$ cat src/rtl/apb_master_arbiter_if.sv
// Bundles the requester-side handshake and the APB bus of the multi-requester APB master.
// A request is accepted on the rising edge where req_valid[i] and req_ready[i] are both high;
// req_* stay stable while req_valid is high and req_ready is low, and rsp_valid is a one-cycle pulse.
interface apb_master_arbiter_if #(
    parameter int NUM_REQ    = 4,
    parameter int ADDR_WIDTH = 8,
    parameter int DATA_WIDTH = 8
);
    logic [NUM_REQ-1:0]            req_valid;
    logic [NUM_REQ-1:0]            req_ready;
    logic [NUM_REQ-1:0]            req_write;
    logic [NUM_REQ*ADDR_WIDTH-1:0] req_addr;
    logic [NUM_REQ*DATA_WIDTH-1:0] req_wdata;
    logic [NUM_REQ-1:0]            rsp_valid;
    logic [DATA_WIDTH-1:0]         rsp_rdata;
    logic                          rsp_err;
    logic                          PSELx;
    logic                          PENABLE;
    logic                          PWRITE;
    logic [ADDR_WIDTH-1:0]         PADDR;
    logic [DATA_WIDTH-1:0]         PWDATA;
    logic [DATA_WIDTH-1:0]         PRDATA;
    logic                          PREADY;
    logic                          PSLVERR;

    modport master (
        input  req_valid, req_write, req_addr, req_wdata, PRDATA, PREADY, PSLVERR,
        output req_ready, rsp_valid, rsp_rdata, rsp_err, PSELx, PENABLE, PWRITE, PADDR, PWDATA
    );

    modport slave (
        output req_valid, req_write, req_addr, req_wdata, PRDATA, PREADY, PSLVERR,
        input  req_ready, rsp_valid, rsp_rdata, rsp_err, PSELx, PENABLE, PWRITE, PADDR, PWDATA
    );
endinterface

$ cat src/rtl/apb_master_arbiter.sv
// Round-robin arbiter that funnels NUM_REQ local requesters onto one APB bus,
// sequencing SETUP/ACCESS, absorbing wait states and aborting stalled transfers.
module apb_master_arbiter #(
    parameter int NUM_REQ    = 4,
    parameter int ADDR_WIDTH = 8,
    parameter int DATA_WIDTH = 8,
    parameter int TIMEOUT    = 16
) (
    input  logic               Pclk,
    input  logic               Prst,
    apb_master_arbiter_if.master bus,
    output logic [1:0]         fsm_state
);
    localparam int IW = (NUM_REQ > 1) ? $clog2(NUM_REQ) : 1;
    localparam int CW = $clog2(TIMEOUT + 1);

    typedef enum logic [1:0] {
        IDLE   = 2'd0,
        SETUP  = 2'd1,
        ACCESS = 2'd2
    } state_t;

    state_t              state_q, state_d;
    logic [IW-1:0]       ptr_q;
    logic [IW-1:0]       idx_q;
    logic [CW-1:0]       cnt_q;
    logic [IW-1:0]       win_idx;
    logic                any_req;
    logic                take;
    logic                done;
    logic                abort;
    logic [NUM_REQ-1:0]  grant;

    // Scan offsets from the highest down so the lowest offset from the pointer wins.
    always_comb begin
        int j;
        any_req = 1'b0;
        win_idx = '0;
        j       = 0;
        for (int k = NUM_REQ - 1; k >= 0; k--) begin
            j = int'(ptr_q) + k;
            if (j >= NUM_REQ) j = j - NUM_REQ;
            if (bus.req_valid[j]) begin
                any_req = 1'b1;
                win_idx = IW'(j);
            end
        end
    end

    always_ff @(posedge Pclk or posedge Prst) begin
        if (Prst) state_q <= IDLE;
        else      state_q <= state_d;
    end

    // PREADY on the final allowed cycle wins over the timeout abort.
    always_comb begin
        state_d = state_q;
        grant   = '0;
        take    = 1'b0;
        done    = 1'b0;
        abort   = 1'b0;
        case (state_q)
            IDLE: begin
                if (any_req && !Prst) begin
                    take           = 1'b1;
                    grant[win_idx] = 1'b1;
                    state_d        = SETUP;
                end
            end
            SETUP: state_d = ACCESS;
            ACCESS: begin
                if (bus.PREADY) begin
                    done    = 1'b1;
                    state_d = IDLE;
                end else if (cnt_q == CW'(TIMEOUT - 1)) begin
                    abort   = 1'b1;
                    state_d = IDLE;
                end
            end
            default: state_d = IDLE;
        endcase
    end

    assign bus.req_ready = grant;
    assign bus.PSELx     = (state_q != IDLE);
    assign bus.PENABLE   = (state_q == ACCESS);
    assign fsm_state     = state_q;

    always_ff @(posedge Pclk or posedge Prst) begin
        if (Prst) begin
            ptr_q         <= '0;
            idx_q         <= '0;
            cnt_q         <= '0;
            bus.PWRITE    <= 1'b0;
            bus.PADDR     <= '0;
            bus.PWDATA    <= '0;
            bus.rsp_valid <= '0;
            bus.rsp_rdata <= '0;
            bus.rsp_err   <= 1'b0;
        end else begin
            bus.rsp_valid <= '0;
            if (take) begin
                bus.PWRITE <= bus.req_write[win_idx];
                bus.PADDR  <= bus.req_addr[win_idx*ADDR_WIDTH +: ADDR_WIDTH];
                bus.PWDATA <= bus.req_wdata[win_idx*DATA_WIDTH +: DATA_WIDTH];
                idx_q      <= win_idx;
                ptr_q      <= (win_idx == IW'(NUM_REQ - 1)) ? '0 : win_idx + IW'(1);
                cnt_q      <= '0;
            end
            if (done) begin
                bus.rsp_valid[idx_q] <= 1'b1;
                bus.rsp_rdata        <= bus.PWRITE ? '0 : bus.PRDATA;
                bus.rsp_err          <= bus.PSLVERR;
            end else if (abort) begin
                bus.rsp_valid[idx_q] <= 1'b1;
                bus.rsp_rdata        <= '0;
                bus.rsp_err          <= 1'b1;
            end else if (state_q == ACCESS) begin
                cnt_q <= cnt_q + CW'(1);
            end
        end
    end
endmodule

$ cat src/flat_wrapper.sv
// flat-port wrapper written by rule: the top's interface ports become plain ports
module apb_master_arbiter_flat 
#(
    parameter int NUM_REQ    = 4,
    parameter int ADDR_WIDTH = 8,
    parameter int DATA_WIDTH = 8,
    parameter int TIMEOUT    = 16
)
  (Pclk, Prst, fsm_state, bus_req_valid, bus_req_write, bus_req_addr, bus_req_wdata, bus_PRDATA, bus_PREADY, bus_PSLVERR, bus_req_ready, bus_rsp_valid, bus_rsp_rdata, bus_rsp_err, bus_PSELx, bus_PENABLE, bus_PWRITE, bus_PADDR, bus_PWDATA);
  apb_master_arbiter_if #(.NUM_REQ(NUM_REQ), .ADDR_WIDTH(ADDR_WIDTH), .DATA_WIDTH(DATA_WIDTH)) bus_i ();
  input  logic Pclk;
  input  logic Prst;
  output logic [1:0] fsm_state;
  input wire logic [$bits(bus_i.req_valid)-1:0] bus_req_valid;
  input wire logic [$bits(bus_i.req_write)-1:0] bus_req_write;
  input wire logic [$bits(bus_i.req_addr)-1:0] bus_req_addr;
  input wire logic [$bits(bus_i.req_wdata)-1:0] bus_req_wdata;
  input wire logic [$bits(bus_i.PRDATA)-1:0] bus_PRDATA;
  input wire logic [$bits(bus_i.PREADY)-1:0] bus_PREADY;
  input wire logic [$bits(bus_i.PSLVERR)-1:0] bus_PSLVERR;
  output wire logic [$bits(bus_i.req_ready)-1:0] bus_req_ready;
  output wire logic [$bits(bus_i.rsp_valid)-1:0] bus_rsp_valid;
  output wire logic [$bits(bus_i.rsp_rdata)-1:0] bus_rsp_rdata;
  output wire logic [$bits(bus_i.rsp_err)-1:0] bus_rsp_err;
  output wire logic [$bits(bus_i.PSELx)-1:0] bus_PSELx;
  output wire logic [$bits(bus_i.PENABLE)-1:0] bus_PENABLE;
  output wire logic [$bits(bus_i.PWRITE)-1:0] bus_PWRITE;
  output wire logic [$bits(bus_i.PADDR)-1:0] bus_PADDR;
  output wire logic [$bits(bus_i.PWDATA)-1:0] bus_PWDATA;
  assign bus_i.req_valid = bus_req_valid;
  assign bus_i.req_write = bus_req_write;
  assign bus_i.req_addr = bus_req_addr;
  assign bus_i.req_wdata = bus_req_wdata;
  assign bus_i.PRDATA = bus_PRDATA;
  assign bus_i.PREADY = bus_PREADY;
  assign bus_i.PSLVERR = bus_PSLVERR;
  assign bus_req_ready = bus_i.req_ready;
  assign bus_rsp_valid = bus_i.rsp_valid;
  assign bus_rsp_rdata = bus_i.rsp_rdata;
  assign bus_rsp_err = bus_i.rsp_err;
  assign bus_PSELx = bus_i.PSELx;
  assign bus_PENABLE = bus_i.PENABLE;
  assign bus_PWRITE = bus_i.PWRITE;
  assign bus_PADDR = bus_i.PADDR;
  assign bus_PWDATA = bus_i.PWDATA;
  apb_master_arbiter #(.NUM_REQ(NUM_REQ), .ADDR_WIDTH(ADDR_WIDTH), .DATA_WIDTH(DATA_WIDTH), .TIMEOUT(TIMEOUT)) u_core (.Pclk(Pclk), .Prst(Prst), .bus(bus_i), .fsm_state(fsm_state));
endmodule
$ cat config.mk
export PLATFORM = ihp-sg13g2
export DESIGN_NAME = apb_master_arbiter_flat
export DESIGN_NICKNAME = d
export VERILOG_FILES = /design/src/rtl/apb_master_arbiter_if.sv /design/src/rtl/apb_master_arbiter.sv /design/src/flat_wrapper.sv
export SDC_FILE = /design/constraint.sdc
export NUM_CORES = 1
export LEC_CHECK = 0
export CAP_MARGIN = 10
export CORE_UTILIZATION = 35
export DETAILED_ROUTE_END_ITERATION = 10
export DONT_BUFFER_PORTS = 1
export PLACE_DENSITY_LB_ADDON = 0.15
export SETUP_SLACK_MARGIN = 0.1
export SLEW_MARGIN = 20
export SYNTH_ARGS = -nofsm -noshare
export SYNTH_HDL_FRONTEND = slang
export SYNTH_SLANG_ARGS = --single-unit
$ cat constraint.sdc
create_clock -name Pclk -period 3.4 [get_ports Pclk]
set_input_delay 0.34 -clock Pclk [delete_from_list [all_inputs] [get_ports Pclk]]
set_output_delay 0.34 -clock Pclk [all_outputs]
set_load 0.02 [all_outputs]
==> results of run 1 <==
## how the worst max path moves through the flow
stage	slack, ps	start	to	depth (start not counted)
finish	1450	u_core.ptr_q[1]	bus_req_ready[0]	6
global route	1270	u_core.ptr_q[1]	bus_req_ready[0]	6
CTS	1440	u_core.ptr_q[1]	bus_req_ready[0]	6
detailed placement	1290	bus_req_valid[0]	u_core.bus.PWDATA[2]	7
global placement	1390	bus_req_valid[0]	u_core.bus.PWDATA[4]	7
floorplan	2020	bus_req_valid[0]	bus_req_ready[0]	6
## layout by cell type, fill, tap and decap left out, types with 2 or more instances in the layout
cell type / instances
dfrbpq_1: 41
inv_1: 26
mux2_1: 19
mux4_1: 17
buf_1: 15
nor3_1: 10
buf_4: 9
a22oi_1: 8
o21ai_1: 7
a21oi_1: 7
nor2_1: 7
nand2_1: 4
nand3_1: 3
and2_1: 3
nand2b_1: 2
nor2b_1: 2
or2_1: 2
a21o_1: 2
## routing by layer
layer	up-vias	wire, um	GRT usage [%]
Metal4	0	157	0.04683
Metal5	-	0	0
Metal1	705	-	-
Metal2	643	4507	15.22
Metal3	34	3768	9.237
## state kept, by name, summed over array words and instances (netlist names)
| register | flops |
|---|---|
| u_core.fsm_state | 2 |
| u_core.bus.PADDR | 8 |
| u_core.bus.rsp_rdata | 8 |
| u_core.bus.rsp_err | 1 |
| u_core.bus.PWRITE | 1 |
| u_core.cnt_q | 5 |
| u_core.bus.PWDATA | 8 |
| u_core.idx_q | 2 |
| u_core.bus.rsp_valid | 4 |
| u_core.ptr_q | 2 |
## logic make-up (layout without fill, tap and decap cells)
logic type / count (synthesis) / count (layout)
and+or+nand+nor: 37 / 37
AOI/OAI and AO/OA: 25 / 25
DFF: 41 / 41
muxes: 36 / 36
xor gates and xnor gates: 1 / 1
buffers and inverters: 30 / 52
## worst max-delay path, stage by stage, from the launching register on
cell and delay [ps]:
dfrbpq_1 210, a21o_1 120, a21oi_1 70, o21ai_1 170, buf_1 240, buf_1 280, nor2b_1 270
## metrics by stage
step	cells	worst slack (ps)	util [%]	total power [uW]	hold slack, ps
after detailed placement	176	1289	35.49	1613	279.3
final	192	1454	37.05	1806	220.0
after global placement	176	1391	35.49	1590	271.5
after floorplan	170	2017	-	1557	259.5
after global routing	192	1273	37.05	1908	187.7
after CTS	192	1439	37.05	1834	207.5
## where the power goes
group | switching [uW] | internal, uW
sequential | 198 | 923
combinational | 185 | 282
clock | 114 | 103
total | 498 | 1310
## area by class of cell
type                            instances  area share (%)
Inverter                               20           2.771
Multi-Input combinational cell         99           39.75
Sequential cell                        41           50.30
Clock inverter                          7          0.9541
Timing Repair Buffer                   16           2.953
Clock buffer                            9           3.271
==> impl_metrics.env, run 1 <==
export IMPL_layout_drive_gt1_share_pct=6.771
export IMPL_synth_most_common_cell="dfrbpq_1"
export IMPL_ir_worst_vdd_v=0.001977
export IMPL_stdcell_area_mm2=0.003993
export IMPL_cts_path_max_buffers=2
export IMPL_grt_antenna_before_repair=0
export IMPL_grt_pass1_wl_mm=12.09
export IMPL_synthesis_nets=254
export IMPL_cts_setup_buffers=0
export IMPL_finClkSkew_ps=4.585
export IMPL_synth_top_area_share_pct=51.16
export IMPL_hold_viol_final=0
export IMPL_outcome="complete, no violations"
export IMPL_num_io_pins=122
export IMPL_antenna_cells=0
export IMPL_setup_violations=0
export IMPL_yosysSeqAreaShare_pct=51.16
export IMPL_row_count=27
export IMPL_yosys_warnings=1
export IMPL_ys_flop_type="dfrbpq_1"
export IMPL_core_area_mm2=0.01078
export IMPL_yosys_area_top_type="dfrbpq_1"
export IMPL_routed_via_count=1382
export IMPL_holdPathStages=2
export IMPL_syn_instance_count=170
export IMPL_reg2reg_from="u_core.ptr_q[0]"
export IMPL_grt_usage_pct=5.951
export IMPL_routed_wl_mm=8.434
export IMPL_root_buffer="buf_4"
export IMPL_synth_xor_area_share_pct=0.3697
export IMPL_viasPerCell=7.198
export IMPL_placed_cell_area_mm2=0.003825
export IMPL_slew_violations=0
export IMPL_r2r_slack_ps=1480
export IMPL_ant_nets=0
export IMPL_crit_path_end_kind="primary output"
export IMPL_cp_arrival_ps=1610
export IMPL_initial_core_util_pct=36.43
export IMPL_wl_per_cell_um=43.93
export IMPL_area_growth_pct=1.710
export IMPL_drt_pass1_iter_count=4
export IMPL_syn_area_mm2=0.003926
export IMPL_yosys_area_share_simple_pct=8.319
export IMPL_start_kind="flop"
export IMPL_hold_class="input port to flop"
export IMPL_grt_max_degree=9
export IMPL_htree_levels=3
export IMPL_gp_congestion=0.5771
export IMPL_dieArea_mm2=0.01986
export IMPL_reg2reg_depth=7
export IMPL_worstSetupPathType="flop to primary output"
export IMPL_drtIter0Drc=103
export IMPL_slew_headroom_pct=77.20
export IMPL_synth_comb_area_leader="multiplexers"
export IMPL_die_w_um=140.9
export IMPL_cts_buffers=9
export IMPL_multiInputGateArea_mm2=0.001588
export IMPL_ctsResizeCount=0
export IMPL_clk_pin_slew_worst_paths_ps=50
export IMPL_powerDensity_mw_per_mm2=452.3
export IMPL_cp_required_ps=3060
export IMPL_post_route_drc_count=0
export IMPL_syn_avg_cell_area_um2=23.10
export IMPL_synth_seq_cells=41
export IMPL_tns_ps=0
export IMPL_synth_cell_types=27
export IMPL_synth_compound_area_share_pct=6.462
export IMPL_fillers=682
export IMPL_rsz0062_at_grt="false"
export IMPL_taps=0
export IMPL_synthTopCellsByArea="dfrbpq_1 (51%), mux4_1 (16%), mux2_1 (8.8%)"
export IMPL_yosys_top_cells_count="dfrbpq_1 (41), inv_1 (19), mux2_1 (19), mux4_1 (17), nor3_1 (10)"
export IMPL_clock_latency_ps=230
export IMPL_clock_sinks=41
export IMPL_min_period_over_period_pct=57.22
export IMPL_cts_tree="done"
export IMPL_ctsHoldBuffers=0
export IMPL_timing_fmax_ghz=0.5140
export IMPL_p_leak_uw=0.4397
export IMPL_hp_start="bus_PRDATA[5]"
export IMPL_tightest_slew_ps=571.7
export IMPL_holdPathEnd="u_core.bus.rsp_rdata[5]"
export IMPL_dp_hpwl_mm=7.085
export IMPL_fp_dieH_um=140.9
export IMPL_seq_area_mm2=0.002009
export IMPL_drv_fanout=0
export IMPL_cap_viol_max_count=0
export IMPL_grt_overflow=0
export IMPL_synthMuxAreaShare_pct=25.28
export IMPL_cp_max_fo=8
export IMPL_nNetsFinal=271
export IMPL_grt_pass1_vias=1489
export IMPL_port_buffers=0
export IMPL_r2r_end="u_core.bus.PWDATA[3]"
export IMPL_layout_min_cycle_time_ps=1946
No activity file was read; power rests on OpenSTA's default activity.
==> run 2, diff against run 1 <==
- clock period: 3.4 -> 2 ns (I/O delays scaled with it)
==> impl_metrics.env, run 2 (synthesis gave the netlist of run 1 again) <==
export IMPL_outcome="complete, no violations"
export IMPL_cap_viol_max_count=0
export IMPL_ir_worst_vdd_v=0.002861
export IMPL_cp_arrival_ps=1430
export IMPL_fp_dieH_um=140.9
export IMPL_cp_required_ps=1800
export IMPL_routed_wl_mm=8.421
export IMPL_clkPwrFrac_pct=11.8
export IMPL_cp_num_cells=5
export IMPL_setup_violations=0
export IMPL_grt_pass1_wl_mm=12.11
export IMPL_grt_antenna_before_repair=0
export IMPL_gp_congestion=0.5793
export IMPL_ant_nets=0
export IMPL_p_leak_uw=0.4367
export IMPL_slew_violations=0
export IMPL_slowest_stage="o21ai_1"
export IMPL_worstSetupPathType="flop to primary output"
export IMPL_finClkSkew_ps=4.988
export IMPL_tns_ps=0
export IMPL_cts_tree="done"
export IMPL_cts_buffers=9
export IMPL_min_period_over_period_pct=81.58
export IMPL_grt_usage_pct=5.875
export IMPL_layout_drive_gt1_share_pct=7.653
export IMPL_dp_slack_ps=482.2
export IMPL_worstPathBufferInverterCount=1
export IMPL_combinationalPowerShare_pct=26.4
export IMPL_antenna_cells=0
export IMPL_taps=0
export IMPL_post_route_drc_count=0
export IMPL_ctsResizeCount=0
export IMPL_pwr_share_seq_pct=61.8
export IMPL_cts_setup_buffers=0
export IMPL_path_cells="a21o_1 > a21oi_1 > o21ai_1 > buf_1 > and2_1"
export IMPL_hold_class="input port to flop"
export IMPL_root_buffer="buf_4"
export IMPL_layout_min_cycle_time_ps=1632
export IMPL_viasPerCell=6.801
export IMPL_ctsHoldBuffers=0
export IMPL_dp_hpwl_mm=7.150
export IMPL_row_count=27
export IMPL_mostFrequentLayoutCells="dfrbpq_1 (41), inv_1 (26), mux2_1 (19)"
export IMPL_hold_viol_final=0
export IMPL_nNetsFinal=275
export IMPL_drt_pass1_iter_count=4
export IMPL_cts_path_max_buffers=2
export IMPL_grt_max_degree=9
export IMPL_htree_levels=3
export IMPL_tightest_slew_ps=454.5
export IMPL_area_growth_pct=2.541
export IMPL_clk_pin_slew_worst_paths_ps=50
export IMPL_cp_max_fo=8
export IMPL_slowest_delay_ps=380
export IMPL_power_share_switching_pct=27.68
export IMPL_timing_fmax_ghz=0.6129
export IMPL_wl_per_cell_um=42.96
export IMPL_crit_path_end_kind="primary output"
export IMPL_reg_top3="u_core.bus.PADDR x8, u_core.bus.PWDATA x8, u_core.bus.rsp_rdata x8"
export IMPL_powerDensity_mw_per_mm2=766.5
export IMPL_rsz0062_at_grt="false"
export IMPL_finalWorstSetupSlack_ps=368.3
export IMPL_core_area_mm2=0.01078
export IMPL_clock_latency_ps=220
export IMPL_dieArea_mm2=0.01986
export IMPL_initial_core_util_pct=36.43
export IMPL_cpLargestDelayFamily="compound AO/OA/AOI/OAI gates"
export IMPL_power_switching_uw=854.2
export IMPL_grt_overflow=0
export IMPL_holdPathStages=2
export IMPL_start_kind="flop"
export IMPL_final_common_cell="dfrbpq_1"
export IMPL_fillers=687
export IMPL_routed_via_count=1333
export IMPL_clock_sinks=41
export IMPL_power_internal_uw=2231
export IMPL_reg2reg_depth=6
export IMPL_slew_headroom_pct=81.87
export IMPL_die_w_um=140.9
export IMPL_drv_fanout=0
export IMPL_port_buffers=0
export IMPL_num_io_pins=122
export IMPL_grt_pass1_vias=1538
export IMPL_drtIter0Drc=70
==> run 2: area by class of cell <==
| cell class | instances | area (um2) | share of cell area, % |
|---|---|---|---|
| clock buffers | 9 | 130.6 | 3.245 |
| clock inverters | 7 | 38.10 | 0.9464 |
| inverters | 20 | 110.7 | 2.749 |
| multi-input cells | 99 | 1588 | 39.43 |
| flip-flops and latches | 41 | 2009 | 49.89 |
| repair buffers | 20 | 150.6 | 3.740 |
==> run 2: routing by layer <==
metal | vias to the layer above | share of wire, % | wire (um) | track usage [%]
Metal1 | 713 | - | - | -
Metal2 | 605 | 55 | 4606 | 14.84
Metal3 | 15 | 44 | 3733 | 9.291
Metal4 | 0 | 0.96 | 81 | 0
Metal5 | - | 0 | 0 | 0
==> run 2: power groups by stage <==
stage	Sequential (uW)	Clock, uW	Combinational, uW
6_report	1910	364	814
5_1_grt	1950	412	887
4_1_cts	1920	376	823
3_5_place_dp	1940	0	819
3_3_place_gp	1930	0	791
2_1_floorplan	1840	0	805
==> run 2: stage by stage <==
stage               hold slack [ps]  std cells  utilization, %  area [um2]  total power (uW)
finish                        93.54        196           37.36        4026              3086
global route                  67.49        196           37.36        4026              3246
CTS                           82.98        196           37.36        4026              3124
detailed placement            280.1        180           35.79        3857              2757
global placement              271.3        180           35.79        3857              2721
floorplan                     259.5        170               -        3926              2647
==> run 2: worst paths after layout <==
kind	startpoint	end	slack (ps)
setup / recovery	u_core.ptr_q[1]	bus_req_ready[1]	370
hold / removal	bus_PRDATA[0]	u_core.bus.rsp_rdata[0]	90
setup reg to reg	u_core.ptr_q[1]	u_core.bus.PADDR[3]	490
hold reg to reg	u_core.cnt_q[4]	u_core.cnt_q[4]	290
max in group asynchronous	Prst	u_core.bus.rsp_rdata[0]	1190
min in group asynchronous	Prst	u_core.fsm_state[0]	150
==> run 3, diff against run 2 <==
- clock period: 2 -> 1.45 ns (I/O delays scaled with it)
==> impl_metrics.env, run 3 (synthesis gave the netlist of run 1 again) <==
export IMPL_grt_max_degree=9
export IMPL_crit_path_end_kind="primary output"
export IMPL_cp_required_ps=1310
export IMPL_reg2reg_depth=8
export IMPL_area_growth_pct=9.104
export IMPL_mostFrequentLayoutCells="dfrbpq_1 (38), inv_1 (25), mux2_1 (19)"
export IMPL_ir_worst_vdd_v=0.005646
export IMPL_min_period_over_period_pct=90.36
export IMPL_antenna_cells=0
export IMPL_tightest_slew_ps=212.8
export IMPL_grt_pass1_vias=1502
export IMPL_placed_cell_area_mm2=0.003921
export IMPL_start_kind="flop"
export IMPL_powerDensity_mw_per_mm2=1042
export IMPL_holdPathEnd="u_core.bus.rsp_rdata[0]"
export IMPL_use_metal3_pct=9.506
export IMPL_slew_violations=0
export IMPL_cp_max_fo=3
export IMPL_layout_drive_gt1_share_pct=18.84
export IMPL_cts_path_max_buffers=2
export IMPL_grt_overflow=0
export IMPL_finClkSkew_ps=6.115
export IMPL_fp_dieH_um=140.9
export IMPL_hold_class="input port to flop"
export IMPL_r2r_end="u_core.bus.PADDR[5]"
export IMPL_clock_latency_ps=230
export IMPL_post_route_drc_count=0
export IMPL_rsz0062_at_grt="true"
export IMPL_worstSetupPathType="flop to primary output"
export IMPL_ctsHoldBuffers=0
export IMPL_initial_core_util_pct=36.43
export IMPL_finalWorstSetupSlack_ps=139.8
export IMPL_core_area_mm2=0.01078
export IMPL_dr_wl_metal3_mm=3.825
export IMPL_grt_usage_pct=5.931
export IMPL_layout_min_cycle_time_ps=1310
export IMPL_nNetsFinal=286
export IMPL_dp_slack_ps=125.8
export IMPL_reg2reg_from="u_core.ptr_q[1]"
export IMPL_hold_viol_final=0
export IMPL_tns_ps=0
export IMPL_grt_antenna_before_repair=0
export IMPL_grt_use_metal4_pct=0
export IMPL_dieArea_mm2=0.01986
export IMPL_grt_pass1_wl_mm=12.18
export IMPL_dp_hpwl_mm=7.021
export IMPL_drv_fanout=0
export IMPL_drtIter0Drc=114
export IMPL_cts_buffers=9
export IMPL_outcome="complete, no violations"
export IMPL_wl_metal2_mm=4.574
export IMPL_holdPathStages=2
export IMPL_fin_cells=207
export IMPL_cap_viol_max_count=0
export IMPL_p_leak_uw=0.4293
export IMPL_metal4_length_um=78
export IMPL_row_count=27
export IMPL_gp_congestion=0.5858
export IMPL_hp_start="bus_PRDATA[0]"
export IMPL_slew_headroom_pct=91.51
export IMPL_drt_pass1_iter_count=4
export IMPL_cts_tree="done"
export IMPL_setup_violations=0
export IMPL_routed_wl_mm=8.477
export IMPL_gr_usage_metal2_pct=14.82
export IMPL_cp_arrival_ps=1170
export IMPL_reg_top3="u_core.bus.PADDR x8, u_core.bus.PWDATA x8, u_core.bus.rsp_rdata x8"
export IMPL_wl_per_cell_um=40.95
export IMPL_ant_nets=0
export IMPL_port_buffers=0
export IMPL_viasPerCell=6.942
export IMPL_clock_sinks=41
export IMPL_timing_fmax_ghz=0.7632
export IMPL_final_common_cell="dfrbpq_1"
export IMPL_clk_pin_slew_worst_paths_ps=50
export IMPL_num_io_pins=122
export IMPL_taps=0
export IMPL_busiest_layer="Metal2"
export IMPL_htree_levels=3
export IMPL_r2r_slack_ps=160
export IMPL_root_buffer="buf_4"
export IMPL_stdcell_area_mm2=0.004284
export IMPL_dp_cells=182
export IMPL_routed_via_count=1437
export IMPL_die_w_um=140.9
-- run 3: cell types whose count changed in the layout (fill, tap and decap cells not counted), sizes merged --
cell / previous run / this run
buf: 29 / 40
-- run 3: worst max-delay path by stage --
stage | startpoint | to
after floorplan | u_core.fsm_state[1] | bus_req_ready[0]
after global placement | u_core.ptr_q[0] | u_core.bus.PADDR[0]
after detailed placement | u_core.ptr_q[1] | u_core.bus.PADDR[7]
after CTS | u_core.ptr_q[0] | bus_req_ready[1]
after global routing | u_core.ptr_q[0] | bus_req_ready[1]
final | u_core.ptr_q[0] | bus_req_ready[1]
-- run 3: through the flow --
| step | hold WS [ps] | total power (uW) | util [%] |
|---|---|---|---|
| floorplan | 255.8 | 3651 | - |
| global placement | 263.0 | 3799 | 36.38 |
| detailed placement | 263.6 | 3839 | 36.38 |
| CTS | 15.14 | 4400 | 38.52 |
| global route | 5.882 | 4691 | 39.75 |
| finish | 25.79 | 4464 | 39.75 |
-- run 3: layer usage --
metal	share of wire (%)	up-vias
Metal2	54	674
Metal3	45	27
Metal1	-	736
Metal4	0.92	0
Metal5	0	-
-- run 3: repair_timing --
action | 4_1_cts | 5_1_grt
endpoints found under the setup margin | 4 | 16
setup buffers | 5 | 4
resized for setup | 7 | 15
pin swaps | 2 | 5
-- run 3: power by group --
group          total, uW  switching [uW]  internal, uW
Clock                513             270           242
Sequential          2640             464          2170
Combinational       1320             482           834
Total               4460            1220          3250
-- run 3: worst max-delay path, cell delays in order (launching register included) --
cell	delay, ps
dfrbpq_2	210
inv_2	30
a221oi_1	150
o21ai_1	140
buf_1	90
buf_2	80
nor2_2	80
and2_2	150
-- run 3: final cells by class --
class | instances | area, um2
clock inverters | 7 | 38.10
fillers | 656 | 6494
clock buffers | 9 | 130.6
flip-flops and latches | 41 | 2014
multi-input cells | 99 | 1615
repair buffers | 31 | 373.8
inverters | 20 | 112.5
